[config.mk]
export PLATFORM = asap7
export DESIGN_NAME = sysu_ser_tx
export DESIGN_NICKNAME = d
export VERILOG_FILES = /design/src/rtl/sysu_ser_tx.sv
export SDC_FILE = /design/constraint.sdc
export NUM_CORES = 1
export LEC_CHECK = 0
export ABC_AREA = 0
export ABC_CLOCK_PERIOD_IN_PS = 312
export BUFFER_PORTS_ARGS = -buffer_cell BUFx2_ASAP7_75t_R
export CAP_MARGIN = 20
export CELL_PAD_IN_SITES_DETAIL_PLACEMENT = 0
export CELL_PAD_IN_SITES_GLOBAL_PLACEMENT = 1
export CORE_AREA = 1.2 1.2 7.6 7.8
export CORNER = TC
export CTS_BUF_LIST = BUFx8_ASAP7_75t_R BUFx16f_ASAP7_75t_R
export CTS_CLUSTER_SIZE = 20
export DETAILED_ROUTE_END_ITERATION = 8
export DIE_AREA = 0 0 8.8 9
export GPL_TIMING_DRIVEN = 0
export PLACE_DENSITY = 0.85
export SLEW_MARGIN = 30
export SYNTH_ARGS = -nofsm -noshare
export SYNTH_HDL_FRONTEND = slang
export SYNTH_SLANG_ARGS = --single-unit --ignore-timing --ignore-initial --compat-mode --unroll-limit 50000
[constraint.sdc]
# times in ps, capacitances in fF
create_clock -name clk -period 312 [get_ports clk]
set_clock_uncertainty 5 [all_clocks]
set_input_delay 62.4 -clock clk [delete_from_list [all_inputs] [get_ports clk]]
set_output_delay 62.4 -clock clk [all_outputs]
set_load 0.5 [all_outputs]
[src/rtl/sysu_ser_tx.sv]
// sysu_ser_tx: serial frame transmitter for the sysu serial link.
// Frame = start bit (0), DATA_W data bits LSB first, optional even-parity bit, stop bit (1).
// Line idles high. Each bit is held for CLK_DIV clocks.
// Optional feature macro: SYSU_SER_TX_PARITY_EN. When defined, a PARITY state sends one
// even-parity bit between the last data bit and the stop bit. Port list is the same in both builds.
`timescale 1ns/1ps

module sysu_ser_tx #(
    parameter int DATA_W  = 8,
    parameter int CLK_DIV = 16,
    parameter int DELAY   = 3
) (
    input  logic              clk,
    input  logic              rst,
    input  logic [DATA_W-1:0] din,
    input  logic              load,
    output logic              ready,
    output logic              txd,
    output logic              done
);

    // A single-bit counter is still needed when DATA_W or CLK_DIV would give a zero width.
    localparam int BW  = (DATA_W  > 1) ? $clog2(DATA_W)  : 1;
    localparam int DVW = (CLK_DIV > 1) ? $clog2(CLK_DIV) : 1;

    localparam logic [BW-1:0]  BIT_LAST = BW'(DATA_W - 1);
    localparam logic [DVW-1:0] DIV_LAST = DVW'(CLK_DIV - 1);

    typedef enum logic [2:0] {
        S_IDLE   = 3'd0,
        S_START  = 3'd1,
        S_DATA   = 3'd2,
`ifdef SYSU_SER_TX_PARITY_EN
        S_PARITY = 3'd3,
`endif
        S_STOP   = 3'd4
    } state_t;

    state_t            state;
    logic [DVW-1:0]    div_cnt;
    logic [BW-1:0]     bit_cnt;
    logic [DATA_W-1:0] shreg;
    logic [DATA_W-1:0] sh_next;
    logic              txd_r;
    logic              ready_r;
    logic              done_r;
    logic              bit_end;
`ifdef SYSU_SER_TX_PARITY_EN
    logic              par_r;
`endif

    // Next shift-register value; using its bit 0 avoids indexing shreg[1] when DATA_W is 1.
    assign sh_next = shreg >> 1;

    // A bit period ends on the edge where the divider reaches its last count.
    assign bit_end = (div_cnt == DIV_LAST);

    // Frame sequencer: every output is registered so txd never glitches at state changes.
    always_ff @(posedge clk or posedge rst) begin
        if (rst) begin
            state   <= S_IDLE;
            div_cnt <= '0;
            bit_cnt <= '0;
            shreg   <= '0;
            txd_r   <= 1'b1;
            ready_r <= 1'b1;
            done_r  <= 1'b0;
`ifdef SYSU_SER_TX_PARITY_EN
            par_r   <= 1'b0;
`endif
        end else begin
            done_r <= 1'b0;
            case (state)
                S_IDLE: begin
                    txd_r   <= 1'b1;
                    ready_r <= 1'b1;
                    if (load) begin
                        // Accept: word is frozen here, later din changes are ignored.
                        shreg   <= din;
`ifdef SYSU_SER_TX_PARITY_EN
                        par_r   <= ^din;
`endif
                        div_cnt <= '0;
                        bit_cnt <= '0;
                        state   <= S_START;
                        txd_r   <= 1'b0;
                        ready_r <= 1'b0;
                    end
                end

                S_START: begin
                    if (bit_end) begin
                        div_cnt <= '0;
                        bit_cnt <= '0;
                        state   <= S_DATA;
                        txd_r   <= shreg[0];
                    end else begin
                        div_cnt <= div_cnt + 1'b1;
                    end
                end

                S_DATA: begin
                    if (bit_end) begin
                        div_cnt <= '0;
                        if (bit_cnt == BIT_LAST) begin
`ifdef SYSU_SER_TX_PARITY_EN
                            state <= S_PARITY;
                            txd_r <= par_r;
`else
                            state <= S_STOP;
                            txd_r <= 1'b1;
`endif
                        end else begin
                            bit_cnt <= bit_cnt + 1'b1;
                            shreg   <= sh_next;
                            txd_r   <= sh_next[0];
                        end
                    end else begin
                        div_cnt <= div_cnt + 1'b1;
                    end
                end

`ifdef SYSU_SER_TX_PARITY_EN
                S_PARITY: begin
                    if (bit_end) begin
                        div_cnt <= '0;
                        state   <= S_STOP;
                        txd_r   <= 1'b1;
                    end else begin
                        div_cnt <= div_cnt + 1'b1;
                    end
                end
`endif

                S_STOP: begin
                    if (bit_end) begin
                        // Frame complete: back to idle with a one-cycle done pulse.
                        div_cnt <= '0;
                        state   <= S_IDLE;
                        txd_r   <= 1'b1;
                        ready_r <= 1'b1;
                        done_r  <= 1'b1;
                    end else begin
                        div_cnt <= div_cnt + 1'b1;
                    end
                end

                default: begin
                    // Unreachable encodings recover to a quiet idle line.
                    state   <= S_IDLE;
                    div_cnt <= '0;
                    bit_cnt <= '0;
                    txd_r   <= 1'b1;
                    ready_r <= 1'b1;
                end
            endcase
        end
    end

    // Registered outputs reach the pins after the modelled propagation delay.
    assign #DELAY txd   = txd_r;
    assign #DELAY ready = ready_r;
    assign #DELAY done  = done_r;

endmodule

==> impl_metrics.yaml <==
worst_setup_path:
  rr_startpoint: "div_cnt[0]"
  criticalPathCategory: "reg -> reg"
  cp.arrival_ps: 320
  endpoint_kind: "flop"
  ff2ff_setup_slack_ps: 13
  critPathMaxFanout: 9
  critPathRequiredTime_ps: 333
  r2r-end: "bit_cnt[2]"
  reg2regPathDepth: 6
  start_kind: "flop"
power_and_ir_drop:
  leakage_uw: 0.01850
  ir_drop_v: 0.002559
  power_density_nw_per_um2: 5626
  power_uw: 122.7
cts:
  cts_buffers: 3
  clk_pin_slew_ps: 16
  cts_buffer_depth: 2
  clkLatencyLatePin_ps: 45
  cts_tree: "done"
  hold_buffers: 0
  post_cts_resized: 0
  cts_sinks: 21
  htree_levels: 1
  cts-root-buf: "BUFx8"
  cts_setup_buffers: 0
floorplan:
  dieHeight_um: 9
  pin_count: 14
  dieWidth_um: 8.800
  initial_core_util_pct: 46.08
  core_area_um2: 39.23
  rows: 23
  die_area_um2: 79.20
synthesis:
  synthArstFlopShare_pct: 100.0
  synth.distinct_cells: 27
  ys_ff_latch: 21
  synthAdderAreaFrac_pct: 0
  synth-seq-area-share_pct: 44.03
  yosysTopAreaCell: "DFFASRHQNx1"
  synth_comb_area_leader: "compound AO/OA/AOI/OAI gates"
  yosysMostFrequentCell: "DFFASRHQNx1"
  syn-cell-area_um2: 18.08
  synth_ff_type: "DFFASRHQNx1"
  synth_warnings: 2
  syn_area_per_cell_um2: 0.1424
  yosys-top-cells-area: "DFFASRHQNx1 44%, AOI21x1 7.1%, NAND2x1 5.3%"
  synthXorXnorAreaFrac_pct: 1.774
  synth_common_cells: "21 x DFFASRHQNx1, 15 x INVx1, 11 x AOI21x1, 11 x NAND2x1"
  synth-compound-area-share_pct: 23.55
  yosys.area_share.simple_pct: 23.47
  netlist_instances: 127
  yosys.area.top_type_share_pct: 44.03
layout:
  regArea_um2: 7.961
  nNetsFinal: 176
  drive_gt1_share_pct: 29.27
  synthToLayoutAreaGrowth_pct: 20.65
  multiInputGateArea_um2: 8.821
  nFillCells: 212
  n_antenna_cell: 0
placement:
  io_buffers: 13
  gp_congestion: 0.4740
  place_hpwl_um: 232
  place_ws_ps: 8.751
global_route:
  grt.overflow.total: 0
  grt_use_m2_pct: 11.01
  grt_pass1_vias: 1221
  grt_max_degree: 22
  top_usage_layer: "M2"
  grtUsagem4_pct: 1.812
  use_m3_pct: 10.23
  track_usage_pct: 5.140
  grt_pass1_wl_um: 520
sta:
  period_minus_slack_ps: 299.2
  fin_crit_sh_pct: 95.89
  fmax_mhz: 3343
  maxSlewViolCount: 0
  worst_pin_slew_ps: 184.3
  finalSetupViolations: 0
  max-slew-margin-rel_pct: 42.40
  rsz0062_at_grt: "no"
  hold_viol_final: 0
  finalSetupTns_ps: 0
  finalWorstSetupSlack_ps: 12.84
hold_path:
  hold_depth: 3
  hold_end: "shreg[7]"
  min_from: "din[7]"
  hp-class: "in -> reg"
route:
  ant_nets: 0
  first_pass_iters: 2
  wirelength_um: 306
  via_count: 1249
  vias_per_cell: 5.948
  drt-wirelength-per-cell_um: 1.457
  first_iter_violations: 8
  drc: 0
flow_run:
  cap_violations: 0
outcome:
  status: "finished clean"
==> how the worst max path moves through the flow <==
stage | from | end | slack (ps) | depth (start not counted)
final | div_cnt[0] | bit_cnt[2] | 13 | 6
after global routing | div_cnt[0] | bit_cnt[2] | 5 | 6
after CTS | div_cnt[0] | bit_cnt[2] | 13 | 6
after detailed placement | div_cnt[0] | bit_cnt[2] | 9 | 6
after global placement | div_cnt[0] | bit_cnt[2] | 11 | 6
after floorplan | div_cnt[0] | bit_cnt[2] | 23 | 6
==> per-stage QoR <==
stage	util (%)	hold slack (ps)	cell area, um2	instances
finish	55.59	45.41	21.81	210
CTS	55.59	44.83	21.81	210
global route	55.59	44.96	21.81	210
floorplan	-	50.05	18.95	147
global placement	54.14	51.79	21.24	206
detailed placement	54.14	52.49	21.24	206
==> layout by cell type (no fill, tap or decap) <==
cell / count
DFFASRHQNx1: 21
TIEHIx1: 21
BUFx2: 18
INVx1: 16
NAND2x1: 11
AOI21x1: 11
OA211x2: 8
AO21x1: 8
AND2x2: 7
OR3x1: 5
OA21x2: 4
AND3x1: 4
AO22x1: 4
OR4x1: 3
NOR2x1: 3
AND4x1: 3
BUFx8: 3
OR2x2: 2
NOR3x1: 2
XOR2x2: 2
BUFx6f: 1
AND5x2: 1
BUFx3: 1
AND3x2: 1
OR5x1: 1
OAI21x1: 1
AO32x1: 1
AOI211x1: 1
==> cell families (layout without fill, tap and decap cells) <==
family | count (synthesis) | after routing
DFF | 21 | 21
other | 1 | 21
AOI/OAI and AO/OA | 38 | 38
xor gates and xnor gates | 2 | 2
buffers and inverters | 22 | 39
and+or+nand+nor | 43 | 43
==> registers in the layout, indices dropped and copies added (netlist names) <==
register and flops:
ready 1, done 1, txd 1, div_cnt 4, shreg 8, state 3
bit_cnt 3
==> worst max-delay path, cell delays in order (launching register included) <==
cell	delay, ps
DFFASRHQNx1	80
OR4x1	49
BUFx6f	24
AND3x2	21
OR3x1	37
OR5x1	53
OAI21x1	10
==> metal layers <==
layer / share of wire [%] / wire (um)
M2: 42 / 127
M3: 49 / 151
M4: 6.2 / 19
M5: 2.3 / 7
M6: 0 / 0
M7: 0 / 0
==> power by group <==
part           leakage [uW]  total [uW]  internal [uW]  switching (uW)
clock              0.000742        59.5           33.4            26.1
combinational        0.0140        6.63           1.98            4.63
sequential          0.00371        56.6           56.6               0
total                0.0185         123           92.0            30.7
==> layout make-up <==
cell class	instances	share of cell area (%)
multi-input cells	83	40.44
flip-flops and latches	21	36.50
well taps	46	6.150
repair buffers	13	4.345
tie cells	21	4.211
inverters	15	3.008
plain buffers	7	2.741
clock buffers	3	2.406
clock inverters	1	0.2005
No activity file was read; power rests on OpenSTA's default activity.
